--- src/rtl/shift_unit_seq.sv ---
// shift_unit_seq: iterative shift unit for the ALU datapath. One bit is shifted
// per enabled cycle; the result and flags are registered on entry to DONE.
//
// Ports:
//   CLK, RST          clock (rising edge), asynchronous active-low reset
//   A, B, SRC_SEL     operands and operand select (0 = A, 1 = B)
//   SHAMT             shift amount (any value legal, no wrap)
//   ALU_FUNC          000 LSR, 001 LSL, 010 ASR, 011 ROR, 100 ROL, others pass-through
//   EN                advance enable; the unit freezes when low
//   START, IN_READY   request / ready handshake
//   Shift_OUT         result register
//   Shift_Flag        done strobe (high while in DONE)
//   Carry_Flag        last bit shifted out
//   Zero_Flag         Shift_OUT == 0
module shift_unit_seq #(
    parameter int unsigned DATA_WIDTH  = 8,
    parameter int unsigned SHAMT_WIDTH = 3
) (
    input  logic                   CLK,
    input  logic                   RST,
    input  logic [DATA_WIDTH-1:0]  A,
    input  logic [DATA_WIDTH-1:0]  B,
    input  logic                   SRC_SEL,
    input  logic [SHAMT_WIDTH-1:0] SHAMT,
    input  logic [2:0]             ALU_FUNC,
    input  logic                   EN,
    input  logic                   START,
    output logic                   IN_READY,
    output logic [DATA_WIDTH-1:0]  Shift_OUT,
    output logic                   Shift_Flag,
    output logic                   Carry_Flag,
    output logic                   Zero_Flag
);

    localparam logic [2:0] FUNC_LSR = 3'b000;
    localparam logic [2:0] FUNC_LSL = 3'b001;
    localparam logic [2:0] FUNC_ASR = 3'b010;
    localparam logic [2:0] FUNC_ROR = 3'b011;
    localparam logic [2:0] FUNC_ROL = 3'b100;

    typedef enum logic [1:0] {
        ST_IDLE  = 2'd0,
        ST_SHIFT = 2'd1,
        ST_DONE  = 2'd2
    } state_t;

    state_t                 r_state;
    logic [DATA_WIDTH-1:0]  r_work;
    logic [SHAMT_WIDTH-1:0] r_cnt;
    logic [2:0]             r_mode;
    logic [DATA_WIDTH-1:0]  r_shift_out;
    logic                   r_carry_flag;
    logic                   r_zero_flag;

    logic [DATA_WIDTH-1:0]  w_operand;
    logic [DATA_WIDTH-1:0]  w_shifted;
    logic                   w_bit_out;
    logic                   w_bypass;

    assign w_operand = SRC_SEL ? B : A;

    // Zero amount and reserved modes skip SHIFT and return the operand as-is.
    assign w_bypass = (SHAMT == '0) || (ALU_FUNC > FUNC_ROL);

    // One-bit step of the working register for the captured mode.
    always_comb begin
        w_shifted = r_work;
        w_bit_out = 1'b0;
        case (r_mode)
            FUNC_LSR: begin
                w_shifted = {1'b0, r_work[DATA_WIDTH-1:1]};
                w_bit_out = r_work[0];
            end
            FUNC_LSL: begin
                w_shifted = {r_work[DATA_WIDTH-2:0], 1'b0};
                w_bit_out = r_work[DATA_WIDTH-1];
            end
            FUNC_ASR: begin
                w_shifted = {r_work[DATA_WIDTH-1], r_work[DATA_WIDTH-1:1]};
                w_bit_out = r_work[0];
            end
            FUNC_ROR: begin
                w_shifted = {r_work[0], r_work[DATA_WIDTH-1:1]};
                w_bit_out = r_work[0];
            end
            FUNC_ROL: begin
                w_shifted = {r_work[DATA_WIDTH-2:0], r_work[DATA_WIDTH-1]};
                w_bit_out = r_work[DATA_WIDTH-1];
            end
            default: begin
                w_shifted = r_work;
                w_bit_out = 1'b0;
            end
        endcase
    end

    // Control FSM and datapath registers; everything holds while EN is low.
    always_ff @(posedge CLK or negedge RST) begin
        if (!RST) begin
            r_state      <= ST_IDLE;
            r_work       <= '0;
            r_cnt        <= '0;
            r_mode       <= FUNC_LSR;
            r_shift_out  <= '0;
            r_carry_flag <= 1'b0;
            r_zero_flag  <= 1'b0;
        end else if (EN) begin
            case (r_state)
                ST_IDLE, ST_DONE: begin
                    if (START) begin
                        r_work <= w_operand;
                        r_mode <= ALU_FUNC;
                        r_cnt  <= SHAMT;
                        if (w_bypass) begin
                            r_state      <= ST_DONE;
                            r_shift_out  <= w_operand;
                            r_carry_flag <= 1'b0;
                            r_zero_flag  <= (w_operand == '0);
                        end else begin
                            r_state <= ST_SHIFT;
                        end
                    end else begin
                        r_state <= ST_IDLE;
                    end
                end
                ST_SHIFT: begin
                    r_work <= w_shifted;
                    r_cnt  <= r_cnt - SHAMT_WIDTH'(1);
                    // Final step: publish result and flags together.
                    if (r_cnt == SHAMT_WIDTH'(1)) begin
                        r_state      <= ST_DONE;
                        r_shift_out  <= w_shifted;
                        r_carry_flag <= w_bit_out;
                        r_zero_flag  <= (w_shifted == '0);
                    end
                end
                default: begin
                    r_state <= ST_IDLE;
                end
            endcase
        end
    end

    assign IN_READY   = (r_state == ST_IDLE) || (r_state == ST_DONE);
    assign Shift_Flag = (r_state == ST_DONE);
    assign Shift_OUT  = r_shift_out;
    assign Carry_Flag = r_carry_flag;
    assign Zero_Flag  = r_zero_flag;

endmodule

--- config.mk ---
export PLATFORM = asap7
export DESIGN_NAME = shift_unit_seq
export DESIGN_NICKNAME = d
export VERILOG_FILES = /design/src/rtl/shift_unit_seq.sv
export SDC_FILE = /design/constraint.sdc
export NUM_CORES = 1
export LEC_CHECK = 0
export BUFFER_PORTS_ARGS = -buffer_cell BUFx2_ASAP7_75t_R
export CORE_ASPECT_RATIO = 0.6
export CORE_MARGIN = 1
export CORE_UTILIZATION = 51
export CORNER = BC
export DETAILED_ROUTE_END_ITERATION = 8
export PLACE_DENSITY = 0.81
export SYNTH_ARGS = -nofsm -noshare
export SYNTH_HDL_FRONTEND = slang
export SYNTH_SLANG_ARGS = --single-unit
export TNS_END_PERCENT = 20
--- constraint.sdc ---
# times in ps, capacitances in fF
create_clock -name CLK -period 200 [get_ports CLK]
set_input_delay 20 -clock CLK [delete_from_list [all_inputs] [get_ports CLK]]
set_output_delay 20 -clock CLK [all_outputs]
set_load 1 [all_outputs]
==> results of run 1 <==
## repair_timing
action | CTS | global route
endpoints found under the setup margin | 0 | 1
hold endpoints to repair | 30 | 3
hold buffers | 5 | 1
setup buffers | 0 | 3
## sequential cells by signal (all words and copies together) (netlist names)
name / cells
r_work: 8
Shift_OUT: 8
r_state: 2
Carry_Flag: 1
r_mode: 3
Zero_Flag: 1
r_cnt: 3
## placed cells by master, fill, tap and decap left out, drive strengths merged, types with 6 or more instances in the layout
cell type and instances:
INV 31, OR3 10, BUF 65, AND3 12
OA21 14, AND2 21, OA211 9, OAI21 6
DFFASRHQN 26, NAND2 14, TIEHI 26, AOI21 6
AO21 25, NOR2 7
## path summary, 6_finish.rpt
check	startpoint	end	slack, ps	depth (start not counted)
min in group asynchronous	RST	r_mode[1]	9	3
setup / recovery	r_mode[2]	Zero_Flag	3	7
setup reg to reg	r_mode[2]	Zero_Flag	3	7
max in group asynchronous	RST	Shift_OUT[6]	165	3
hold / removal	EN	r_state[0]	5	3
hold reg to reg	r_cnt[1]	r_cnt[1]	46	1
## kinds of logic (layout without fill, tap and decap cells)
kind of cell              count (synthesis)  in the layout
AOI/OAI and AO/OA                        74             74
DFF                                      26             26
xor gates and xnor gates                  1              1
and+or+nand+nor                          77             77
buffers and inverters                    43             96
other                                     1             26
## per-stage QoR
step / setup WS (ps) / power [mW] / hold slack [ps] / util (%) / cells
final: 2.74 / 1.04 / 4.91 / 67.1 / 340
after global routing: 0.229 / 1.07 / 3.04 / 67.1 / 340
after CTS: 3.54 / 1.03 / 1.50 / 66.2 / 336
after detailed placement: 8.88 / 0.943 / 34.8 / 64.9 / 327
after global placement: 8.72 / 0.936 / 34.8 / 64.9 / 327
after floorplan: 2.36 / 0.815 / 3.10 / - / 247
## routing by layer
metal / track usage [%] / wire, microns
M4: 3.60 / 104
M2: 25.0 / 280
M3: 15.3 / 261
M7: 0 / 0
M5: 0.632 / 6
M6: 0 / 0
## worst register-to-register path: cells and delay by family (launching register included)
kind	cells	stage delay [ps]
flops	1	65
compound gates	3	49
simple gates	3	48
buf+inv	1	23
## layout make-up
class	instances	share of cell area, %
multi-input combinational	152	45.0
timing repair buffer	62	14.7
inverter	30	4.07
sequential	26	28.6
clock inverter	1	0.212
clock buffer	3	0.635
tie	26	3.30
tap	40	3.39
## power by group
group          internal (mW)  switching (mW)
registers              0.288          0.0647
logic                  0.318           0.283
clock network         0.0237          0.0610
total                  0.630           0.409
==> impl_metrics.env, run 1 <==
export IMPL_io_pins=39
export IMPL_peakVddDrop_mv=11.8
export IMPL_detail_route_antenna_nets=0
export IMPL_track_usage_pct=9.10
export IMPL_yosys_most_used_dff="DFFASRHQNx1"
export IMPL_synth_distinct_cells=35
export IMPL_drc=0
export IMPL_avgSynthCellArea_sq_um=0.126
export IMPL_synthTopCellsByCount="26 x DFFASRHQNx1, 26 x INVx1, 22 x AO21x1"
export IMPL_worstSetupStartpointType="flip-flop"
export IMPL_fp_dieW_microns=11.6
export IMPL_htreeDepth=1
export IMPL_final_max_slew_viol_count=0
export IMPL_rows=20
export IMPL_synthXorXnorAreaFrac_pct=0.572
export IMPL_synth_async_reset_ratio_pct=100
export IMPL_clk_latency_ps=39
export IMPL_dp_hpwl_microns=528
export IMPL_yosysTopAreaCellShare_pct=35.2
export IMPL_synth_compound_area_share_pct=28.9
export IMPL_grt_max_degree=27
export IMPL_cts_sinks=26
export IMPL_design_area_sq_um=34.4
export IMPL_synth_comb_area_leader="compound AO/OA/AOI/OAI gates"
export IMPL_num_antenna_cells=0
export IMPL_relSlewSlack_pct=72.4
export IMPL_setup_violations=0
export IMPL_ys_ff_latch=26
export IMPL_drtIter0Drc=118
export IMPL_avgRoutedWirePerCell_microns=1.92
export IMPL_fin_crit_ps=197
export IMPL_areaGrowthSynthToFinish_pct=22.8
export IMPL_cp_buffers_inverters=1
export IMPL_hold_viol_final=0
export IMPL_fillCellCount=290
export IMPL_clk_pin_slew_ps=34
export IMPL_clock_skew_ps=4.63
export IMPL_synthAdderAreaFrac_pct=0
export IMPL_portBuffers=38
export IMPL_p_per_area_nw_per_um2=30200
export IMPL_synth_top_cell_by_area="DFFASRHQNx1"
export IMPL_die_area_sq_um=89.6
export IMPL_yosys_warnings=1
export IMPL_drive_gt1_share_pct=39.7
export IMPL_worstPathCellList="BUFx6f, AOI21x1, AO32x1, OR3x1, NOR2x1, NAND3x1, OAI21x1"
export IMPL_fmax_mhz=5070
export IMPL_multi_input_area_sq_um=15.5
export IMPL_drt_pass1_iterations=3
export IMPL_place_congestion=0.587
export IMPL_crit_path_max_incr_delay_ps=65
export IMPL_grt_first_pass_wirelength_microns=1050
export IMPL_placed_area_sq_um=33.3
export IMPL_worst_slew_pin_slew_ps=88.5
export IMPL_wl_microns=652
export IMPL_synthCells=222
export IMPL_core_sq_um=51.3
export IMPL_worstSetupPathType="reg2reg"
export IMPL_critPathCaptureType="flip-flop"
export IMPL_cts_buffer_depth=2
export IMPL_cts_tree="done"
export IMPL_ctsRootBufferMaster="BUFx2"
export IMPL_netlist_area_sq_um=28.0
export IMPL_grt_pass1_vias=2112
export IMPL_grt_overflow_total=0
export IMPL_slowest_stage="DFFASRHQNx1"
export IMPL_vias=2330
export IMPL_die_height_microns=7.74
export IMPL_rsz0062_at_grt="no"
export IMPL_nNetsFinal=328
export IMPL_p_leak_nw=17.8
export IMPL_numCtsBuffers=3
export IMPL_hp_class="in2reg"
export IMPL_tns_ps=0
export IMPL_synthTopCellsByArea="DFFASRHQNx1 35%, AO21x1 6.9%, AND2x2 5.6%, OA21x2 5.1%, NAND2x1 4.4%"
export IMPL_start_util_pct=54.6
export IMPL_crit_required_ps=226
export IMPL_synth_simple_gate_area_share_pct=25.8
export IMPL_maxCapViolCount=0
export IMPL_ys_seq_area_share_pct=35.2
export IMPL_outcome="completed"
export IMPL_crit_family="flip-flops"
export IMPL_fin_crit_sh_pct=98.6
export IMPL_post_cts_resized=0
export IMPL_via_per_inst=6.85
export IMPL_seq_area_sq_um=9.86
export IMPL_cp_max_fo=11
export IMPL_crit_arrival_ps=224
Power figures use the tool's default switching activity.
==> inputs of run 2 (changes only) <==
Settings changed: CORE_UTILIZATION 51 to 45, PLACE_DENSITY 0.81 to 0.73.
==> run 2 against run 1 <==
Compared with the run above:
- clock-buffer cell count did not move
- hold slack got worse by 1.9 ps
- core utilization fell by 11 points
- combinational power fell by 3%
- register-to-register slack barely moved
- first-iteration DRC count fell by 42%
- via count rose by 0.30%
- maximum frequency rose by 0.62%
- cell count fell by 0.59%
- critical path depth did not move
- global-route usage fell by 1.3 points
- largest cell class unchanged
- largest power group unchanged
==> impl_metrics.env, run 2 (synthesis results as in run 1) <==
export IMPL_hold_ws_ps=3.03
export IMPL_cts_tree="done"
export IMPL_drtIter0Drc=69
export IMPL_die_area_sq_um=98.9
export IMPL_clk_latency_ps=40
export IMPL_cts_sinks=26
export IMPL_setup_violations=0
export IMPL_grt_pass1_vias=1979
export IMPL_peakVddDrop_mv=13.5
export IMPL_reg2reg_to="Shift_OUT[5]"
export IMPL_setup_slack_ps=3.96
export IMPL_r2r_cells=7
export IMPL_wirelength_m2_microns=270
export IMPL_num_antenna_cells=0
export IMPL_place_congestion=0.535
export IMPL_rows=22
export IMPL_worstSetupStartpointType="flip-flop"
export IMPL_grt_max_degree=27
export IMPL_fillCellCount=329
export IMPL_hold_start="ALU_FUNC[2]"
export IMPL_fin_crit_sh_pct=98.0
export IMPL_drc=0
export IMPL_wl_m4_microns=95
export IMPL_cp_max_fo=19
export IMPL_worstSetupPathType="reg2reg"
export IMPL_grt_overflow_total=0
export IMPL_dp_hpwl_microns=498
export IMPL_m3_length_microns=251
export IMPL_design_area_sq_um=33.9
export IMPL_crit_arrival_ps=227
export IMPL_final_max_slew_viol_count=0
export IMPL_hp_class="in2reg"
export IMPL_portBuffers=38
export IMPL_p_per_area_nw_per_um2=30000
export IMPL_final_cells=338
export IMPL_tns_ps=0
export IMPL_htreeDepth=1
export IMPL_relSlewSlack_pct=72.2
export IMPL_rsz0062_at_grt="yes"
export IMPL_r2r_start="r_mode[2]"
export IMPL_ctsRootBufferMaster="BUFx2"
export IMPL_p_leak_nw=17.2
export IMPL_min_path_cells=3
export IMPL_grt_first_pass_wirelength_microns=989
export IMPL_io_pins=39
export IMPL_critPathCaptureType="flip-flop"
export IMPL_rrSetupSlack_ps=4
export IMPL_nNetsFinal=322
export IMPL_numCtsBuffers=3
export IMPL_die_height_microns=8.11
export IMPL_areaGrowthSynthToFinish_pct=21.0
export IMPL_hold_viol_final=0
export IMPL_start_util_pct=46.5
export IMPL_crit_required_ps=231
export IMPL_via_per_inst=6.91
export IMPL_clock_skew_ps=4.76
export IMPL_place_inst=326
export IMPL_post_cts_resized=0
export IMPL_vias=2337
export IMPL_cts_buffer_depth=2
export IMPL_core_sq_um=60.3
export IMPL_final_cell_mix="47 x BUFx2, 26 x DFFASRHQNx1, 26 x TIEHIx1, 26 x INVx1, 22 x AO21x1"
export IMPL_drt_pass1_iterations=2
export IMPL_fin_crit_ps=196
export IMPL_detail_route_antenna_nets=0
export IMPL_wl_microns=625
export IMPL_maxCapViolCount=0
export IMPL_pre_cts_ws_ps=3.84
export IMPL_mostFrequentLayoutCell="BUFx2"
export IMPL_outcome="completed"
export IMPL_clk_pin_slew_ps=36
export IMPL_avgRoutedWirePerCell_microns=1.85
export IMPL_drive_gt1_share_pct=38.4
export IMPL_fp_dieW_microns=12.2
export IMPL_min_to="r_mode[2]"
export IMPL_track_usage_pct=7.75
export IMPL_placed_area_sq_um=33.0
export IMPL_worst_slew_pin_slew_ps=88.9
export IMPL_fmax_mhz=5100
==> run 2: stage by stage <==
step	power, mW	utilization (%)
after global routing	1.05	56.2
final	1.02	56.2
after global placement	0.925	54.7
after detailed placement	0.927	54.7
after floorplan	0.815	-
after CTS	1.01	55.8
==> run 2: worst max-delay path by stage <==
stage	startpoint	endpoint	slack (ps)	cells past startpoint
6_report	r_mode[2]	Shift_OUT[5]	4	7
5_1_grt	r_mode[2]	Shift_OUT[5]	-0.2	7
4_1_cts	r_state[0]	Shift_OUT[4]	0.8	6
3_5_place_dp	r_state[0]	Shift_OUT[4]	4	6
3_3_place_gp	r_state[0]	Zero_Flag	7	8
2_1_floorplan	r_state[0]	Zero_Flag	2	7
==> run 2: worst max-delay path: stages (launching register included) <==
cell	delay (ps)
DFFASRHQNx1	48
BUFx6f	20
XOR2x2	32
AND3x1	18
AO221x1	17
OA21x2	19
AND2x2	15
AO21x1	11
==> run 2: repair_timing <==
action                                  in CTS  in global routing
hold buffers                                 5                  1
setup buffers                                0                  2
endpoints found under the hold margin       30                  9
endpoints found under the setup margin       0                 10
==> run 2: area by class of cell <==
type / instances / area, sq um / share of cell area (%)
flip-flops and latches: 26 / 9.86 / 29.1
inverters: 30 / 1.40 / 4.13
clock inverters: 1 / 0.0729 / 0.215
clock buffers: 3 / 0.219 / 0.645
multi-input cells: 152 / 15.5 / 45.7
repair buffers: 56 / 4.43 / 13.1
tie cells: 26 / 1.14 / 3.35
well taps: 44 / 1.28 / 3.78
==> run 2: routing by layer <==
| metal | GRT usage, % | vias to the layer above | part of all wire (%) |
|---|---|---|---|
| M1 | - | 891 | - |
| M2 | 21.6 | 1246 | 43 |
| M3 | 12.2 | 188 | 40 |
| M4 | 3.58 | 12 | 15 |
| M5 | 0.933 | 0 | 1.3 |
| M6 | 0 | 0 | 0 |
| M7 | 0 | - | 0 |
==> run 2: power by group <==
group / total [mW] / leakage, nW / internal (mW) / switching, mW
sequential: 0.348 / 2.97 / 0.288 / 0.0599
clock: 0.0878 / 0.179 / 0.0237 / 0.0641
combinational: 0.581 / 14.1 / 0.303 / 0.278
==> inputs of run 3 (changes only) <==
Settings changed: ABC_AREA set to 1.
==> run 3 against run 2 <==
Compared with the run above:
- sequential power rose by 27%
- first-iteration DRC count is 35% lower
- largest power group unchanged
- clock skew decreased by 0.52 ps
- maximum frequency up 1.5%
- sequential cell count unchanged
==> impl_metrics.env, run 3 <==
export IMPL_outcome="completed"
export IMPL_hp_class="in2reg"
export IMPL_clk_latency_ps=38
export IMPL_fmax_mhz=5180
export IMPL_via_per_inst=6.12
export IMPL_crit_arrival_ps=217
export IMPL_cts_tree="done"
export IMPL_p_leak_nw=16.7
export IMPL_power_mw=1.52
export IMPL_drtIter0Drc=45
export IMPL_clock_skew_ps=4.25
export IMPL_netlist_area_sq_um=27.6
export IMPL_ys_ff_latch=26
export IMPL_setup_violations=0
export IMPL_yosysTopAreaCellShare_pct=35.7
export IMPL_areaGrowthSynthToFinish_pct=21.9
export IMPL_dp_hpwl_microns=438
export IMPL_drc=0
export IMPL_ctsRootBufferMaster="BUFx2"
export IMPL_yosys_most_used_dff="DFFASRHQNx1"
export IMPL_hold_start="ALU_FUNC[0]"
export IMPL_maxCapViolCount=0
export IMPL_post_cts_resized=0
export IMPL_portBuffers=38
export IMPL_start_util_pct=46.2
export IMPL_r2r_start="r_mode[2]"
export IMPL_place_inst=330
export IMPL_yosys_warnings=1
export IMPL_grt_max_degree=27
export IMPL_synth_top_cell_by_area="DFFASRHQNx1"
export IMPL_fp_dieW_microns=12.1
export IMPL_relSlewSlack_pct=72.5
export IMPL_rows=22
export IMPL_crit_path_max_incr_delay_ps=59
export IMPL_wirelength_m2_microns=244
export IMPL_hold_viol_final=0
export IMPL_synthTopCellsByCount="28 x NAND2x1, 27 x INVx1, 26 x DFFASRHQNx1"
export IMPL_wl_m4_microns=64
export IMPL_avgSynthCellArea_sq_um=0.125
export IMPL_drive_gt1_share_pct=30.0
export IMPL_crit_family="simple AND/OR/NAND/NOR gates"
export IMPL_numCtsBuffers=3
export IMPL_m3_length_microns=212
export IMPL_nNetsFinal=321
export IMPL_core_sq_um=59.7
export IMPL_pre_cts_ws_ps=13.1
export IMPL_design_area_sq_um=33.6
export IMPL_cts_buffer_depth=2
export IMPL_critical_path_startpoint="r_mode[2]"
export IMPL_fin_crit_ps=193
export IMPL_track_usage_pct=7.03
export IMPL_num_antenna_cells=0
export IMPL_final_cells=337
export IMPL_vias=2062
export IMPL_drt_pass1_iterations=2
export IMPL_setup_slack_ps=6.93
export IMPL_wl_microns=536
export IMPL_die_height_microns=8.06
export IMPL_worstPathCellList="AOI21x1, INVx5, NAND2x2, NOR2x1, NOR2x1, NAND2x1, NOR2x1, NAND2x1, AOI21x1"
export IMPL_die_area_sq_um=97.6
export IMPL_synth_async_reset_ratio_pct=100
export IMPL_grt_overflow_total=0
export IMPL_placed_area_sq_um=33.0
export IMPL_synthCells=220
export IMPL_peakVddDrop_mv=17.7
export IMPL_worstSetupStartpointType="flip-flop"
export IMPL_synth_distinct_cells=23
export IMPL_cp_max_fo=6
export IMPL_cp_buffers_inverters=1
export IMPL_clk_pin_slew_ps=33
export IMPL_fin_crit_sh_pct=96.5
export IMPL_avgRoutedWirePerCell_microns=1.59
export IMPL_place_congestion=0.549
export IMPL_detail_route_antenna_nets=0
export IMPL_crit_required_ps=224
export IMPL_grt_pass1_vias=1981
export IMPL_final_max_slew_viol_count=0
export IMPL_p_per_area_nw_per_um2=45200
export IMPL_grt_first_pass_wirelength_microns=898
export IMPL_synthTopCellsByArea="DFFASRHQNx1 36%, AOI21x1 9.7%, NAND2x1 8.9%, NOR2x1 7.6%, AND2x2 7.3%"
export IMPL_htreeDepth=1
export IMPL_worst_slew_pin_slew_ps=87.9
export IMPL_tns_ps=0
export IMPL_final_cell_mix="44 x BUFx2, 28 x NAND2x1, 27 x INVx1"
export IMPL_finish_utilization_pct=56.3
export IMPL_ys_seq_area_share_pct=35.7
export IMPL_io_pins=39
export IMPL_hold_ws_ps=1.54
export IMPL_critPathCaptureType="flip-flop"
export IMPL_synth_most_common_cell="NAND2x1"
export IMPL_crit_top_cell="NOR2x1"
export IMPL_slowest_stage="DFFASRHQNx1"
export IMPL_cts_sinks=26
export IMPL_rsz0062_at_grt="no"
export IMPL_mostFrequentLayoutCell="BUFx2"
export IMPL_worstSetupPathType="reg2reg"
run 3: worst paths after layout:
path | endpoint | depth (start not counted) | slack, ps
setup / recovery | Zero_Flag | 9 | 7
min in group asynchronous | Shift_OUT[5] | 3 | 9
setup reg to reg | Zero_Flag | 9 | 7
max in group asynchronous | r_work[1] | 3 | 164
hold reg to reg | r_cnt[2] | 1 | 44
hold / removal | r_mode[0] | 3 | 2
run 3: final cells by class:
class / instances / area (sq um)
Fill cell: 354 / 26.1
Tap cell: 44 / 1.28
Tie cell: 26 / 1.14
Inverter: 32 / 1.52
Sequential cell: 26 / 9.86
Multi-Input combinational cell: 153 / 15.4
Clock buffer: 4 / 0.394
Timing Repair Buffer: 52 / 4.01
run 3: where the power goes:
group,switching [mW],internal (mW),total [mW]
Clock,0.0603,0.0432,0.103
Sequential,0.104,0.340,0.443
Combinational,0.571,0.401,0.972
run 3: cell families after synthesis:
| group | count (synthesis) | share of synthesized area, % |
|---|---|---|
| buf+inv | 40 | 8.20 |
| compound gates | 64 | 26.0 |
| flops | 26 | 35.7 |
| other cells | 1 | 0.159 |
| simple gates | 89 | 29.9 |
run 3: worst min-delay path, stage by stage:
cell and delay [ps]:
BUFx2 11, AND3x1 11, AO21x1 12
run 3: what timing repair did:
action                     CTS  global route
setup buffers                0             0
setup endpoints to repair    0             0
hold buffers                 2             1
hold endpoints to repair    27             1
run 3: metal layers:
layer	track usage [%]	vias up	share of wire, %
M1	-	822	-
M2	18.3	1102	46
M3	11.9	121	40
M4	3.17	17	12
M5	1.29	0	2.6
M6	0	0	0
M7	0	-	0
